===== src/rtl/arb_client_pkg.sv =====
// Shared types for the round-robin arbiter client port.
// Holds the FSM state encoding and the queued-job layout.
package arb_client_pkg;

   localparam int LEN_W      = 2;
   localparam int DATA_W_DEF = 8;

   typedef enum logic [1:0] {
      IDLE,
      REQ,
      XFER,
      GAP
   } state_t;

   typedef struct packed {
      logic [LEN_W-1:0]      len;
      logic [DATA_W_DEF-1:0] data;
   } job_t;

endpackage


===== src/rtl/arb_client_fifo.sv =====
// Small synchronous job FIFO with full/empty flags.
// Head entry is presented combinationally on rdata.
module arb_client_fifo #(
   parameter int WIDTH = 10,
   parameter int DEPTH = 4
) (
   input  logic             clk,
   input  logic             reset_n,
   input  logic             push,
   input  logic [WIDTH-1:0] wdata,
   input  logic             pop,
   output logic [WIDTH-1:0] rdata,
   output logic             full,
   output logic             empty
);

   localparam int AW = $clog2(DEPTH);

   logic [WIDTH-1:0] mem [DEPTH];
   logic [AW-1:0]    wr_ptr;
   logic [AW-1:0]    rd_ptr;
   logic [AW:0]      count;

   assign full  = (count == (AW+1)'(DEPTH));
   assign empty = (count == '0);
   assign rdata = mem[rd_ptr];

   always_ff @(posedge clk) begin
      if (push) mem[wr_ptr] <= wdata;
   end

   always_ff @(posedge clk or negedge reset_n) begin
      if (!reset_n) begin
         wr_ptr <= '0;
         rd_ptr <= '0;
         count  <= '0;
      end else begin
         if (push) wr_ptr <= wr_ptr + 1'b1;
         if (pop)  rd_ptr <= rd_ptr + 1'b1;
         unique case ({push, pop})
            2'b10:   count <= count + 1'b1;
            2'b01:   count <= count - 1'b1;
            default: count <= count;
         endcase
      end
   end

endmodule


===== src/rtl/arb_client_port.sv =====
// Requester-side agent: queues jobs, requests the arbiter,
// streams granted beats and tracks starvation/spurious grants.
module arb_client_port
   import arb_client_pkg::*;
#(
   parameter int DATA_W       = DATA_W_DEF,
   parameter int DEPTH        = 4,
   parameter int STARVE_LIMIT = 16
) (
   input  logic              clk,
   input  logic              reset_n,
   input  logic              in_valid,
   output logic              in_ready,
   input  logic [DATA_W-1:0] in_data,
   input  logic [LEN_W-1:0]  in_len,
   output logic              req,
   input  logic              grant,
   output logic              out_valid,
   output logic [DATA_W-1:0] out_data,
   output logic              out_last,
   output logic              busy,
   output logic              starve,
   output logic              err_spurious,
   input  logic              clr_status
);

   localparam int WW = $clog2(STARVE_LIMIT + 1);

   state_t             state_q, state_d;
   logic [LEN_W-1:0]   beat_q, beat_d, idx;
   logic               issue, last, pop, push;
   logic               full, empty;
   logic [LEN_W+DATA_W-1:0] head;
   logic [LEN_W-1:0]   head_len;
   logic [DATA_W-1:0]  head_data;
   logic [WW-1:0]      wait_q;
   logic               starve_set, spur_set;

   assign push      = in_valid & ~full;
   assign in_ready  = ~full;
   assign head_len  = head[DATA_W +: LEN_W];
   assign head_data = head[DATA_W-1:0];

   arb_client_fifo #(
      .WIDTH (LEN_W + DATA_W),
      .DEPTH (DEPTH)
   ) u_fifo (
      .clk     (clk),
      .reset_n (reset_n),
      .push    (push),
      .wdata   ({in_len, in_data}),
      .pop     (pop),
      .rdata   (head),
      .full    (full),
      .empty   (empty)
   );

   assign req  = (state_q == REQ) || (state_q == XFER);
   assign busy = (state_q != IDLE) || !empty;

   always_comb begin
      state_d = state_q;
      beat_d  = beat_q;
      idx     = beat_q;
      issue   = 1'b0;
      last    = 1'b0;
      pop     = 1'b0;
      unique case (state_q)
         IDLE: if (!empty) state_d = REQ;
         REQ: if (grant) begin
            issue  = 1'b1;
            idx    = '0;
            beat_d = LEN_W'(1);
            if (head_len == '0) begin
               last    = 1'b1;
               pop     = 1'b1;
               state_d = GAP;
            end else begin
               state_d = XFER;
            end
         end
         XFER: if (grant) begin
            issue = 1'b1;
            if (beat_q == head_len) begin
               last    = 1'b1;
               pop     = 1'b1;
               state_d = GAP;
            end else begin
               beat_d = beat_q + 1'b1;
            end
         end
         GAP: state_d = empty ? IDLE : REQ;
         default: state_d = IDLE;
      endcase
   end

   // Flags set on the cycle the condition is observed; set beats clear.
   assign starve_set = req & ~grant &
                       (wait_q >= WW'(STARVE_LIMIT - 1));
   assign spur_set   = grant &
                       ((state_q == IDLE) || (state_q == GAP));

   always_ff @(posedge clk or negedge reset_n) begin
      if (!reset_n) begin
         state_q      <= IDLE;
         beat_q       <= '0;
         out_valid    <= 1'b0;
         out_last     <= 1'b0;
         out_data     <= '0;
         wait_q       <= '0;
         starve       <= 1'b0;
         err_spurious <= 1'b0;
      end else begin
         state_q   <= state_d;
         beat_q    <= beat_d;
         out_valid <= issue;
         out_last  <= last;
         if (issue) out_data <= head_data + DATA_W'(idx);
         if (req && !grant) begin
            if (wait_q != WW'(STARVE_LIMIT)) wait_q <= wait_q + 1'b1;
         end else begin
            wait_q <= '0;
         end
         if (starve_set)      starve <= 1'b1;
         else if (clr_status) starve <= 1'b0;
         if (spur_set)        err_spurious <= 1'b1;
         else if (clr_status) err_spurious <= 1'b0;
      end
   end

endmodule


===== config.mk =====
export PLATFORM = ihp-sg13g2
export DESIGN_NAME = arb_client_port
export DESIGN_NICKNAME = d
export VERILOG_FILES = /design/src/rtl/arb_client_pkg.sv /design/src/rtl/arb_client_fifo.sv /design/src/rtl/arb_client_port.sv
export SDC_FILE = /design/constraint.sdc
export NUM_CORES = 1
export LEC_CHECK = 0
export BUFFER_PORTS_ARGS = -buffer_cell sg13g2_buf_2
export CAP_MARGIN = 20
export CORE_UTILIZATION = 50
export CTS_CLUSTER_DIAMETER = 50
export DETAILED_ROUTE_END_ITERATION = 7
export GPL_TIMING_DRIVEN = 1
export PLACE_DENSITY_LB_ADDON = 0.15
export SYNTH_ARGS = -nofsm -noshare
export SYNTH_HDL_FRONTEND = slang
export SYNTH_HIERARCHICAL = 1
export SYNTH_SLANG_ARGS = --single-unit

===== constraint.sdc =====
create_clock -name clk -period 1.75 [get_ports clk]
set_input_delay 0.0875 -clock clk [delete_from_list [all_inputs] [get_ports clk]]
set_output_delay 0.0875 -clock clk [all_outputs]
set_load 0.1 [all_outputs]

==> impl_metrics.prom, run 1 <==
# TYPE chip_impl_metric gauge
chip_impl_info{name="rr_startpoint",value="u_fifo/rd_ptr[1]"} 1
chip_impl_metric{name="core.rowCount",unit=""} 28
chip_impl_metric{name="fp.coreArea",unit="sq mm"} 0.0115
chip_impl_metric{name="clk-insertion-delay-late",unit="ps"} 340
chip_impl_metric{name="grt-ovfl-total",unit=""} 0
chip_impl_metric{name="maxCapViolations",unit=""} 0
chip_impl_metric{name="routed-wl-metal4",unit="um"} 121
chip_impl_metric{name="drt-wirelength-per-cell",unit="um"} 24.1
chip_impl_metric{name="slew_violations",unit=""} 0
chip_impl_metric{name="drt_iter0_drc",unit=""} 131
chip_impl_metric{name="drt.antenna.violating_nets",unit=""} 0
chip_impl_metric{name="max_fanout_violation_count",unit=""} 1
chip_impl_metric{name="area_growth_syn_to_layout",unit="%"} 19.3
chip_impl_info{name="netlist_top_cells_area",value="dfrbpq_1 56%, mux2_1 13%, mux4_1 6.4%, xnor2_1 2.7%, buf_8 2.4%"} 1
chip_impl_metric{name="port-buffer-count",unit=""} 29
chip_impl_info{name="netlist.top_cell.by_area",value="dfrbpq_1"} 1
chip_impl_metric{name="fin_tns_setup",unit="ps"} 0
chip_impl_info{name="synth_top_cells_by_count",value="68 x dfrbpq_1, 42 x mux2_1, 16 x inv_1, 16 x nand2_1, 12 x nand3_1"} 1
chip_impl_metric{name="grt.total_usage",unit="%"} 6.51
chip_impl_metric{name="critical_path.max_fanout",unit=""} 8
chip_impl_metric{name="syn-mean-instance-area",unit="sq um"} 22.5
chip_impl_metric{name="fin_area",unit="sq mm"} 0.00715
chip_impl_metric{name="finalSetupViolations",unit=""} 0
chip_impl_metric{name="wl_metal3",unit="um"} 4120
chip_impl_metric{name="final-seq-area",unit="sq mm"} 0.00333
chip_impl_info{name="synth_ff_type",value="dfrbpq_1"} 1
chip_impl_metric{name="synth-seq-area-share",unit="%"} 55.6
chip_impl_metric{name="post-route-drc-count",unit=""} 0
chip_impl_info{name="run_status",value="complete, but fails checks"} 1
chip_impl_metric{name="postSynthRegisterBits",unit=""} 68
chip_impl_metric{name="synth.distinct_cells",unit=""} 32
chip_impl_metric{name="slew_headroom",unit="%"} 85.3
chip_impl_metric{name="worstRegToRegCells",unit=""} 8
chip_impl_metric{name="nets",unit=""} 388
chip_impl_metric{name="number_of_global_route_vias_before_repair",unit=""} 2451
chip_impl_metric{name="grt_antenna_before_repair",unit=""} 0
chip_impl_metric{name="post_drt_via_cell_ratio",unit=""} 5.78
chip_impl_metric{name="n_antenna_cell",unit=""} 0
chip_impl_info{name="grt_setup_unrepaired",value="false"} 1
chip_impl_metric{name="fin_worst_hold_slack",unit="ps"} 69.2
chip_impl_metric{name="drive_gt1_share",unit="%"} 14.4
chip_impl_metric{name="worst-endpoint-arrival",unit="ps"} 1720
chip_impl_metric{name="die_x",unit="um"} 144
chip_impl_metric{name="postRouteWirelength",unit="um"} 9240
chip_impl_metric{name="pin_count",unit=""} 30
chip_impl_info{name="hold_end",value="u_fifo/wr_ptr[0]"} 1
chip_impl_metric{name="min_path_cells",unit=""} 3
chip_impl_metric{name="largest_net_degree_at_the_start_of_global_routing",unit=""} 17
chip_impl_metric{name="clk_pin_slew_worst_paths",unit="ps"} 30
chip_impl_metric{name="max_freq",unit="MHz"} 665
chip_impl_info{name="worstSetupPathType",value="reg -> reg"} 1
chip_impl_metric{name="post_dp_area",unit="sq mm"} 0.00648
chip_impl_metric{name="place_congestion",unit=""} 0.467
chip_impl_metric{name="post_route_clock_period_utilization",unit="%"} 85.9
chip_impl_info{name="worst_setup_path_start_kind",value="flop"} 1
chip_impl_metric{name="timing.reg2reg.setup_slack",unit="ps"} 250
chip_impl_metric{name="design.die.area",unit="sq mm"} 0.0209
chip_impl_metric{name="clock_tree.htree_level_count",unit=""} 4
chip_impl_metric{name="clock_skew",unit="ps"} 2.36
chip_impl_metric{name="numCtsBuffers",unit=""} 17
chip_impl_metric{name="mappedNetlistArea",unit="sq mm"} 0.00599
chip_impl_metric{name="power",unit="mW"} 7.05
chip_impl_metric{name="final-hold-violation-count",unit=""} 0
chip_impl_metric{name="final_core_utilization",unit="%"} 62.0
chip_impl_metric{name="grt_first_pass_wirelength",unit="um"} 15100
chip_impl_metric{name="area_of_the_multi_input_gates",unit="sq mm"} 0.00235
chip_impl_metric{name="dp_hpwl",unit="um"} 6830
chip_impl_info{name="post-synth-top-count-cell",value="dfrbpq_1"} 1
chip_impl_metric{name="vias",unit=""} 2215
chip_impl_metric{name="timing_worst_slew_pin_value",unit="ps"} 368
chip_impl_info{name="failed_checks",value="fanout limit"} 1
chip_impl_metric{name="vdd.ir_drop.worst",unit="mV"} 25.8
chip_impl_metric{name="ys_warn_count",unit=""} 4
chip_impl_info{name="hold_class",value="in -> reg"} 1
chip_impl_info{name="cts_tree",value="done"} 1
chip_impl_metric{name="routedLengthmetal2",unit="um"} 4990
chip_impl_metric{name="min_period",unit="ps"} 1500
chip_impl_metric{name="taps",unit=""} 0
chip_impl_metric{name="vertical_die_dimension",unit="um"} 144
chip_impl_metric{name="drt-pass1-iter-count",unit=""} 4
chip_impl_info{name="clockRootBuffer",value="buf_4"} 1
chip_impl_metric{name="initial_utilization",unit="%"} 52.0
chip_impl_metric{name="static-leakage-power",unit="nW"} 318
chip_impl_metric{name="clock_tree.buffer_depth",unit=""} 2
chip_impl_metric{name="synthesis.instances",unit=""} 266
chip_impl_metric{name="worst_path_required_time",unit="ps"} 1960
chip_impl_metric{name="cts_sinks",unit=""} 68
chip_impl_info{name="worst_r2r_endpoint",value="u_fifo/count[1]"} 1
chip_impl_metric{name="layout.filler_cells",unit=""} 588
chip_impl_info{name="min_from",value="in_valid"} 1
chip_impl_info{name="critPathCaptureType",value="flop"} 1
chip_impl_metric{name="netlist.area_leader.share",unit="%"} 55.6
chip_impl_metric{name="powerDensity",unit="mW/mm^2"} 986
chip_impl_metric{name="postCtsResizedCells",unit=""} 0
[report_power, final]
| part | internal [mW] | total, mW | switching, mW |
|---|---|---|---|
| logic | 1.08 | 2.45 | 1.37 |
| registers | 3.12 | 3.45 | 0.327 |
| clock network | 0.709 | 1.16 | 0.446 |
| total | 4.91 | 7.05 | 2.14 |
[cell usage in the layout (no fill, tap or decap), types with 2 or more instances in the layout]
cell / count
dfrbpq_1: 68
mux2_1: 42
tiehi: 40
buf_2: 32
inv_1: 28
nand2_1: 16
buf_8: 16
buf_1: 14
dlygate4sd3_1: 13
nand3_1: 12
xnor2_1: 11
nor2_1: 10
mux4_1: 10
o21ai_1: 9
a22oi_1: 7
nand4_1: 6
xor2_1: 6
nor2b_1: 5
a21o_1: 5
a21oi_1: 4
and2_1: 4
nor3_1: 4
nand3b_1: 3
or4_1: 3
nand2_2: 2
nand2b_1: 2
and3_1: 2
a221oi_1: 2
buf_4: 2
[metrics by stage]
| step | setup WS [ps] | std cells |
|---|---|---|
| after global routing | 89.8 | 383 |
| final | 247 | 383 |
| after CTS | 235 | 383 |
| after detailed placement | 231 | 341 |
| after global placement | 300 | 341 |
| after floorplan | 277 | 305 |
[layer usage]
metal	global-route usage [%]	share of wire, %
Metal3	10.2	45
Metal4	0	1.3
Metal5	0	0
Metal2	16.7	54
[worst max-delay path: stages (launching register included)]
cell and delay [ps]:
dfrbpq_1 320, mux4_1 210, or2_1 130, o21ai_1 90, nand2_1 60, nor2_1 160
nor2b_1 190, mux2_1 140, xor2_1 90
[repair_timing]
action | CTS | global route
setup buffers | 0 | 0
endpoints found under the setup margin | 0 | 0
hold buffers | 13 | 0
endpoints found under the hold margin | 46 | 0
[registers in the layout, indices dropped and copies added, names as in the netlist]
| signal | flops |
|---|---|
| beat_q | 2 |
| err_spurious | 1 |
| out_data | 8 |
| out_last | 1 |
| out_valid | 1 |
| starve | 1 |
| state_q | 2 |
| u_fifo/count | 3 |
| u_fifo/mem | 40 |
| u_fifo/rd_ptr | 2 |
| u_fifo/wr_ptr | 2 |
| wait_q | 5 |
[cell families after synthesis]
| group | share of synthesized area, % |
|---|---|
| buffers and inverters | 5.03 |
| AOI/OAI and AO/OA | 4.78 |
| xor gates and xnor gates | 4.12 |
| DFF | 55.6 |
| muxes | 19.1 |
| and+or+nand+nor | 11.3 |
| other | 0.121 |
[area by class of cell]
class | instances | area share (%)
clock buffers | 17 | 5.48
clock inverters | 12 | 0.914
inverters | 17 | 1.37
multi-input cells | 169 | 32.9
flip-flops and latches | 68 | 46.6
tie cells | 40 | 4.06
repair buffers | 60 | 8.66
[worst max-delay path by stage]
| stage | start | cells past startpoint | to |
|---|---|---|---|
| after floorplan | u_fifo/rd_ptr[0] | 10 | u_fifo/count[1] |
| after global placement | u_fifo/rd_ptr[0] | 6 | out_data[2] |
| after detailed placement | u_fifo/rd_ptr[1] | 8 | u_fifo/count[1] |
| after CTS | u_fifo/rd_ptr[0] | 6 | out_data[7] |
| after global routing | u_fifo/rd_ptr[0] | 6 | out_data[2] |
| final | u_fifo/rd_ptr[1] | 8 | u_fifo/count[1] |
Power figures use the tool's default switching activity.
==> inputs of run 2 (changes only) <==
--- a/config.mk
+++ b/config.mk
@@ -7,6 +7,8 @@
 export LEC_CHECK = 0
 export BUFFER_PORTS_ARGS = -buffer_cell sg13g2_buf_2
 export CAP_MARGIN = 20
+export CELL_PAD_IN_SITES_DETAIL_PLACEMENT = 0
+export CELL_PAD_IN_SITES_GLOBAL_PLACEMENT = 1
 export CORE_UTILIZATION = 50
 export CTS_CLUSTER_DIAMETER = 50
 export DETAILED_ROUTE_END_ITERATION = 7
==> run 2 against run 1 <==
The flow still finishes with violations (fanout limit). Final cell count increased by 0.78%. Core utilization increased by 0.19 points. Sequential cell count unchanged. Non-clock buffer count increased by 3. Clock skew about the same. Largest cell class unchanged. Critical endpoint is now out_data[4]. Sequential share of layout area decreased by 0.14 points.
==> impl_metrics.prom, run 2 (synthesis gave the netlist of run 1 again) <==
# TYPE chip_impl_metric gauge
chip_impl_info{name="run_status",value="complete, but fails checks"} 1
chip_impl_info{name="failed_checks",value="fanout limit"} 1
chip_impl_metric{name="static-leakage-power",unit="nW"} 322
chip_impl_metric{name="fin_tns_setup",unit="ps"} 0
chip_impl_metric{name="grt_antenna_before_repair",unit=""} 0
chip_impl_metric{name="vias",unit=""} 2224
chip_impl_metric{name="place_congestion",unit=""} 0.467
chip_impl_metric{name="core.rowCount",unit=""} 28
chip_impl_metric{name="finalSetupViolations",unit=""} 0
chip_impl_info{name="hold_class",value="in -> reg"} 1
chip_impl_metric{name="port-buffer-count",unit=""} 29
chip_impl_metric{name="post-cts-setup-buffer-count",unit=""} 0
chip_impl_metric{name="drt_iter0_drc",unit=""} 104
chip_impl_metric{name="grt-ovfl-total",unit=""} 0
chip_impl_metric{name="power_switching_share",unit="%"} 29.9
chip_impl_metric{name="slew_violations",unit=""} 0
chip_impl_metric{name="drt-pass1-iter-count",unit=""} 4
chip_impl_info{name="cts_tree",value="done"} 1
chip_impl_metric{name="pin_count",unit=""} 30
chip_impl_metric{name="clock_tree.htree_level_count",unit=""} 4
chip_impl_metric{name="post-route-drc-count",unit=""} 0
chip_impl_metric{name="design.die.area",unit="sq mm"} 0.0209
chip_impl_info{name="worst_setup_path_start_kind",value="flop"} 1
chip_impl_metric{name="clock_skew",unit="ps"} 2.66
chip_impl_info{name="critPathCaptureType",value="flop"} 1
chip_impl_metric{name="p_clk_share",unit="%"} 16.2
chip_impl_metric{name="final_core_utilization",unit="%"} 62.2
chip_impl_metric{name="grt.total_usage",unit="%"} 6.39
chip_impl_info{name="clockRootBuffer",value="buf_4"} 1
chip_impl_metric{name="vertical_die_dimension",unit="um"} 144
chip_impl_metric{name="critical_path.max_fanout",unit=""} 7
chip_impl_metric{name="layout.cells.non_filler",unit=""} 386
chip_impl_metric{name="post_dp_area",unit="sq mm"} 0.00648
chip_impl_metric{name="taps",unit=""} 0
chip_impl_metric{name="fin_area",unit="sq mm"} 0.00717
chip_impl_metric{name="layout.filler_cells",unit=""} 565
chip_impl_metric{name="clk_pin_slew_worst_paths",unit="ps"} 30
chip_impl_metric{name="vdd.ir_drop.worst",unit="mV"} 11.3
chip_impl_metric{name="comb_power_share",unit="%"} 34.6
chip_impl_metric{name="worst_path_required_time",unit="ps"} 1960
chip_impl_metric{name="postRouteWirelength",unit="um"} 9080
chip_impl_metric{name="powerDensity",unit="mW/mm^2"} 979
chip_impl_metric{name="area_growth_syn_to_layout",unit="%"} 19.7
chip_impl_info{name="largest_registers",value="u_fifo/mem x40, out_data x8, wait_q x5"} 1
chip_impl_metric{name="max_fanout_violation_count",unit=""} 1
chip_impl_metric{name="post_drt_via_cell_ratio",unit=""} 5.76
chip_impl_metric{name="grt_first_pass_wirelength",unit="um"} 15000
chip_impl_metric{name="numCtsBuffers",unit=""} 17
chip_impl_metric{name="drive_gt1_share",unit="%"} 13.7
chip_impl_metric{name="n_antenna_cell",unit=""} 0
chip_impl_metric{name="largest_net_degree_at_the_start_of_global_routing",unit=""} 17
chip_impl_metric{name="nets",unit=""} 391
chip_impl_info{name="final_cell_mix",value="68 x dfrbpq_1, 42 x mux2_1, 40 x tiehi"} 1
chip_impl_metric{name="timing_worst_slew_pin_value",unit="ps"} 332
chip_impl_metric{name="post_route_clock_period_utilization",unit="%"} 90.1
chip_impl_metric{name="min_period",unit="ps"} 1580
chip_impl_metric{name="net-switching-power",unit="mW"} 2.10
chip_impl_info{name="worstSetupPathType",value="reg -> reg"} 1
chip_impl_metric{name="fp.coreArea",unit="sq mm"} 0.0115
chip_impl_metric{name="pwr-share-seq",unit="%"} 49.2
chip_impl_info{name="mostFrequentLayoutCell",value="dfrbpq_1"} 1
chip_impl_metric{name="max_freq",unit="MHz"} 634
chip_impl_info{name="grt_setup_unrepaired",value="false"} 1
chip_impl_info{name="registers.top_by_ff_count",value="u_fifo/mem"} 1
chip_impl_metric{name="maxCapViolations",unit=""} 0
chip_impl_metric{name="post-place-cells",unit=""} 343
chip_impl_metric{name="largest_reg_flops",unit=""} 40
chip_impl_metric{name="drt.antenna.violating_nets",unit=""} 0
chip_impl_metric{name="number_of_global_route_vias_before_repair",unit=""} 2415
chip_impl_metric{name="p_int",unit="mW"} 4.92
chip_impl_metric{name="worst-endpoint-arrival",unit="ps"} 1790
chip_impl_metric{name="drt-wirelength-per-cell",unit="um"} 23.5
chip_impl_metric{name="clk-insertion-delay-late",unit="ps"} 330
chip_impl_metric{name="cts_sinks",unit=""} 68
chip_impl_metric{name="clock_tree.buffer_depth",unit=""} 2
chip_impl_metric{name="initial_utilization",unit="%"} 52.0
chip_impl_metric{name="dp_hpwl",unit="um"} 6950
chip_impl_metric{name="die_x",unit="um"} 144
chip_impl_metric{name="slew_headroom",unit="%"} 86.8
chip_impl_metric{name="final-hold-violation-count",unit=""} 0
## run 2: worst max-delay path, stage by stage, from the launching register on
cell	delay [ps]
dfrbpq_1	250
buf_1	290
mux4_1	290
a22oi_1	110
a221oi_1	250
nand4_1	200
nand3b_1	70
## run 2: power by group through the flow
stage | clock, mW | sequential, mW | combinational, mW
after floorplan | 0 | 3.74 | 1.74
after global routing | 1.22 | 3.53 | 2.64
after CTS | 1.16 | 3.47 | 2.44
after detailed placement | 0 | 3.49 | 2.40
final | 1.13 | 3.45 | 2.43
after global placement | 0 | 3.47 | 2.38
## run 2: repair_timing
| item | in CTS | in global routing |
|---|---|---|
| gates resized for setup | 0 | 0 |
| hold buffers | 14 | 0 |
| hold endpoints to repair | 48 | 0 |
## run 2: metrics by stage
stage | power, mW | hold WS (ps) | worst slack [ps]
floorplan | 5.48 | 185 | 277
global placement | 5.85 | 287 | 230
detailed placement | 5.89 | 291 | 184
CTS | 7.07 | 21.6 | 173
global route | 7.39 | 14.2 | 38.7
finish | 7.01 | 30.4 | 174
## run 2: area by class of cell
cell class | instances | area, sq um | area share (%)
flip-flops and latches | 68 | 3330 | 46.5
multi-input cells | 169 | 2350 | 32.8
repair buffers | 63 | 640 | 8.93
clock buffers | 17 | 392 | 5.47
tie cells | 40 | 290 | 4.05
inverters | 17 | 98.0 | 1.37
clock inverters | 12 | 65.3 | 0.911
## run 2: final timing paths
kind                                  start               end  slack, ps  cells after the start
setup reg to reg           u_fifo/rd_ptr[0]       out_data[4]        170                      6
max in group asynchronous           reset_n       out_data[2]        910                      4
setup / recovery           u_fifo/rd_ptr[0]       out_data[4]        170                      6
hold / removal                     in_valid  u_fifo/wr_ptr[0]         30                      3
hold reg to reg                 out_data[2]       out_data[2]        290                      2
min in group asynchronous           reset_n   u_fifo/count[2]        370                      2
## run 2: metal layers
layer   routed length [um]  global-route usage (%)  part of all wire (%)  vias up
Metal3                4110                    10.2                    45       14
Metal4                  65                       0                  0.72        0
Metal5                   0                       0                     0        -
Metal2                4900                    16.0                    54     1009
Metal1                   -                       -                     -     1201
==> inputs of run 3 (changes only) <==
--- a/config.mk
+++ b/config.mk
@@ -5,13 +5,15 @@
 export SDC_FILE = /design/constraint.sdc
 export NUM_CORES = 1
 export LEC_CHECK = 0
-export BUFFER_PORTS_ARGS = -buffer_cell sg13g2_buf_2
 export CAP_MARGIN = 20
 export CELL_PAD_IN_SITES_DETAIL_PLACEMENT = 0
 export CELL_PAD_IN_SITES_GLOBAL_PLACEMENT = 1
+export CORE_ASPECT_RATIO = 0.5
+export CORE_MARGIN = 30
 export CORE_UTILIZATION = 50
 export CTS_CLUSTER_DIAMETER = 50
 export DETAILED_ROUTE_END_ITERATION = 7
+export DONT_BUFFER_PORTS = 1
 export GPL_TIMING_DRIVEN = 1
 export PLACE_DENSITY_LB_ADDON = 0.15
 export SYNTH_ARGS = -nofsm -noshare
==> run 3 against run 2 <==
The run still ends with fanout limit unresolved. Sequential share of layout area is 0.92 points lower. Cell area is 2.0% higher. Clock power up 73%. Count of clock-buffer cells in the layout unchanged. Wire length is 15% higher. Via count fell by 3.6%. Global-route usage decreased by 1.5 points. Sequential power is 12% higher. Critical path type unchanged. Critical path depth up 2. Non-clock buffer count fell by 23. Core utilization is 0.43 points higher.
==> impl_metrics.prom, run 3 (synthesis gave the netlist of run 1 again) <==
# TYPE chip_impl_metric gauge
chip_impl_info{name="run_status",value="complete, but fails checks"} 1
chip_impl_info{name="failed_checks",value="fanout limit"} 1
chip_impl_metric{name="vdd.ir_drop.worst",unit="mV"} 4.83
chip_impl_metric{name="fp.coreArea",unit="sq mm"} 0.0117
chip_impl_metric{name="vias",unit=""} 2143
chip_impl_metric{name="worst_path_required_time",unit="ps"} 1920
chip_impl_metric{name="numCtsBuffers",unit=""} 17
chip_impl_metric{name="setup_slack",unit="ps"} 225
chip_impl_metric{name="post-route-drc-count",unit=""} 0
chip_impl_metric{name="routedLengthmetal2",unit="um"} 5360
chip_impl_metric{name="worst-endpoint-arrival",unit="ps"} 1690
chip_impl_metric{name="place_congestion",unit=""} 0.468
chip_impl_metric{name="wl_metal3",unit="um"} 4990
chip_impl_metric{name="critical_path_buf_inv_count",unit=""} 0
chip_impl_metric{name="dp_hpwl",unit="um"} 7660
chip_impl_metric{name="port-buffer-count",unit=""} 0
chip_impl_metric{name="routed-wl-metal4",unit="um"} 74
chip_impl_metric{name="grt_first_pass_wirelength",unit="um"} 16300
chip_impl_info{name="critPathSlowestCell",value="mux4_1"} 1
chip_impl_metric{name="drt-wirelength-per-cell",unit="um"} 28.7
chip_impl_info{name="worst_setup_path_start_kind",value="flop"} 1
chip_impl_info{name="registers.top_by_ff_count",value="u_fifo/mem"} 1
chip_impl_metric{name="max_fanout_violation_count",unit=""} 1
chip_impl_info{name="mostFrequentLayoutCell",value="dfrbpq_1"} 1
chip_impl_metric{name="initial_utilization",unit="%"} 51.3
chip_impl_metric{name="area_growth_syn_to_layout",unit="%"} 22.1
chip_impl_info{name="worstSetupPathType",value="reg -> reg"} 1
chip_impl_metric{name="clk-insertion-delay-late",unit="ps"} 290
chip_impl_metric{name="timing_worst_slew_pin_value",unit="ps"} 456
chip_impl_info{name="crit_path_end",value="u_fifo/count[1]"} 1
chip_impl_metric{name="timing.reg2reg.setup_slack",unit="ps"} 230
chip_impl_metric{name="drt_iter0_drc",unit=""} 71
chip_impl_info{name="crit_path_cell_trace",value="mux4_1, or2_1, o21ai_1, nand2_1, nor2_1, nor2b_1, mux2_1, xor2_1"} 1
chip_impl_info{name="critical-path-top-delay-family",value="simple AND/OR/NAND/NOR gates"} 1
chip_impl_metric{name="timing.critical_path.slowest_cell_delay",unit="ps"} 300
chip_impl_metric{name="largest_reg_flops",unit=""} 40
chip_impl_metric{name="layout.filler_cells",unit=""} 554
chip_impl_metric{name="clk_pin_slew_worst_paths",unit="ps"} 30
chip_impl_info{name="grt_setup_unrepaired",value="false"} 1
chip_impl_info{name="largest_registers",value="u_fifo/mem x40, out_data x8, wait_q x5"} 1
chip_impl_metric{name="design.die.area",unit="sq mm"} 0.0295
chip_impl_metric{name="static-leakage-power",unit="nW"} 331
chip_impl_info{name="origin_of_the_worst_setup_path",value="u_fifo/rd_ptr[0]"} 1
chip_impl_metric{name="critical_path.max_fanout",unit=""} 4
chip_impl_metric{name="post_route_clock_period_utilization",unit="%"} 87.1
chip_impl_info{name="worst_r2r_endpoint",value="u_fifo/count[1]"} 1
chip_impl_metric{name="drive_gt1_share",unit="%"} 6.89
chip_impl_metric{name="postRouteWirelength",unit="um"} 10400
chip_impl_metric{name="grt_antenna_before_repair",unit=""} 0
chip_impl_metric{name="final-hold-violation-count",unit=""} 0
chip_impl_metric{name="core.rowCount",unit=""} 20
chip_impl_metric{name="grt-ovfl-total",unit=""} 0
chip_impl_info{name="final_cell_mix",value="68 x dfrbpq_1, 42 x mux2_1, 40 x tiehi"} 1
chip_impl_metric{name="slew_violations",unit=""} 0
chip_impl_info{name="rr_startpoint",value="u_fifo/rd_ptr[0]"} 1
chip_impl_metric{name="hold_buffers_post_cts",unit=""} 14
chip_impl_metric{name="drt.antenna.violating_nets",unit=""} 0
chip_impl_metric{name="post_drt_via_cell_ratio",unit=""} 5.90
chip_impl_metric{name="max_freq",unit="MHz"} 656
chip_impl_metric{name="fin_tns_setup",unit="ps"} 0
chip_impl_metric{name="finalSetupViolations",unit=""} 0
chip_impl_metric{name="post-cts-setup-buffer-count",unit=""} 0
chip_impl_metric{name="cts_sinks",unit=""} 68
chip_impl_metric{name="wp_depth",unit=""} 8
chip_impl_metric{name="clock_skew",unit="ps"} 4.52
chip_impl_metric{name="worstRegToRegCells",unit=""} 8
chip_impl_metric{name="grt.total_usage",unit="%"} 4.94
chip_impl_metric{name="min_path_cells",unit=""} 3
chip_impl_metric{name="slew_headroom",unit="%"} 81.8
chip_impl_metric{name="maxCapViolations",unit=""} 0
chip_impl_info{name="cts_tree",value="done"} 1
chip_impl_metric{name="nets",unit=""} 368
chip_impl_metric{name="taps",unit=""} 0
chip_impl_info{name="hold_class",value="in -> reg"} 1
chip_impl_info{name="critPathCaptureType",value="flop"} 1
chip_impl_metric{name="pin_count",unit=""} 30
chip_impl_metric{name="clock_tree.buffer_depth",unit=""} 2
chip_impl_metric{name="clock_tree.htree_level_count",unit=""} 4
chip_impl_metric{name="postCtsResizedCells",unit=""} 0
chip_impl_metric{name="vertical_die_dimension",unit="um"} 137
chip_impl_metric{name="n_antenna_cell",unit=""} 0
chip_impl_metric{name="powerDensity",unit="mW/mm^2"} 1070
chip_impl_info{name="clockRootBuffer",value="buf_8"} 1
chip_impl_metric{name="die_x",unit="um"} 215
chip_impl_metric{name="min_period",unit="ps"} 1520
chip_impl_metric{name="number_of_global_route_vias_before_repair",unit=""} 2363
chip_impl_metric{name="preCtsSetupSlack",unit="ps"} 230
chip_impl_metric{name="largest_net_degree_at_the_start_of_global_routing",unit=""} 29
chip_impl_metric{name="drt-pass1-iter-count",unit=""} 4
[run 3: cell count changes in the layout (fill, tap and decap cells not counted)]
cell / previous run / this run
buf_2: 31 / 2
buf_16: 0 / 16
buf_8: 16 / 1
buf_1: 18 / 23
[run 3: worst min-delay path by stage]
stage / startpoint / end / slack, ps
6_report: grant / out_data[3] / 10
5_1_grt: grant / out_data[3] / 10
4_1_cts: grant / out_data[3] / 9
3_5_place_dp: reset_n / starve / 200
3_3_place_gp: reset_n / starve / 200
2_1_floorplan: reset_n / beat_q[0] / 180
[run 3: layout make-up]
class	count	area, sq um	share of cell area, %
clock buffers	17	749	10.2
multi-input cells	169	2350	32.2
clock inverters	12	65.3	0.893
flip-flops and latches	68	3330	45.5
tie cells	40	290	3.97
inverters	17	98.0	1.34
repair buffers	40	428	5.85
[run 3: worst register-to-register path, delay by kind of cell (launching register included)]
family	cells	stage delay (ps)
compound gates	1	90
xor+xnor	1	100
flops	1	270
mux	2	440
simple gates	4	510
[run 3: through the flow]
stage,cells,utilization [%],power [mW],hold slack (ps),instance area [sq um]
finish,363,62.6,7.83,9.65,7310
global route,363,62.6,8.19,11.9,7310
CTS,357,62.2,7.89,9.35,7270
detailed placement,314,53.3,5.87,201,6230
global placement,314,53.3,5.80,204,6230
floorplan,305,-,5.48,185,6270
[run 3: per-layer routing]
metal	track usage, %	part of all wire [%]
Metal5	0	0
Metal4	0	0.71
Metal3	8.66	48
Metal2	11.3	51
[run 3: report_power, final]
part	internal (mW)	switching, mW
sequential	3.13	0.723
combinational	1.02	1.01
clock	1.39	0.562
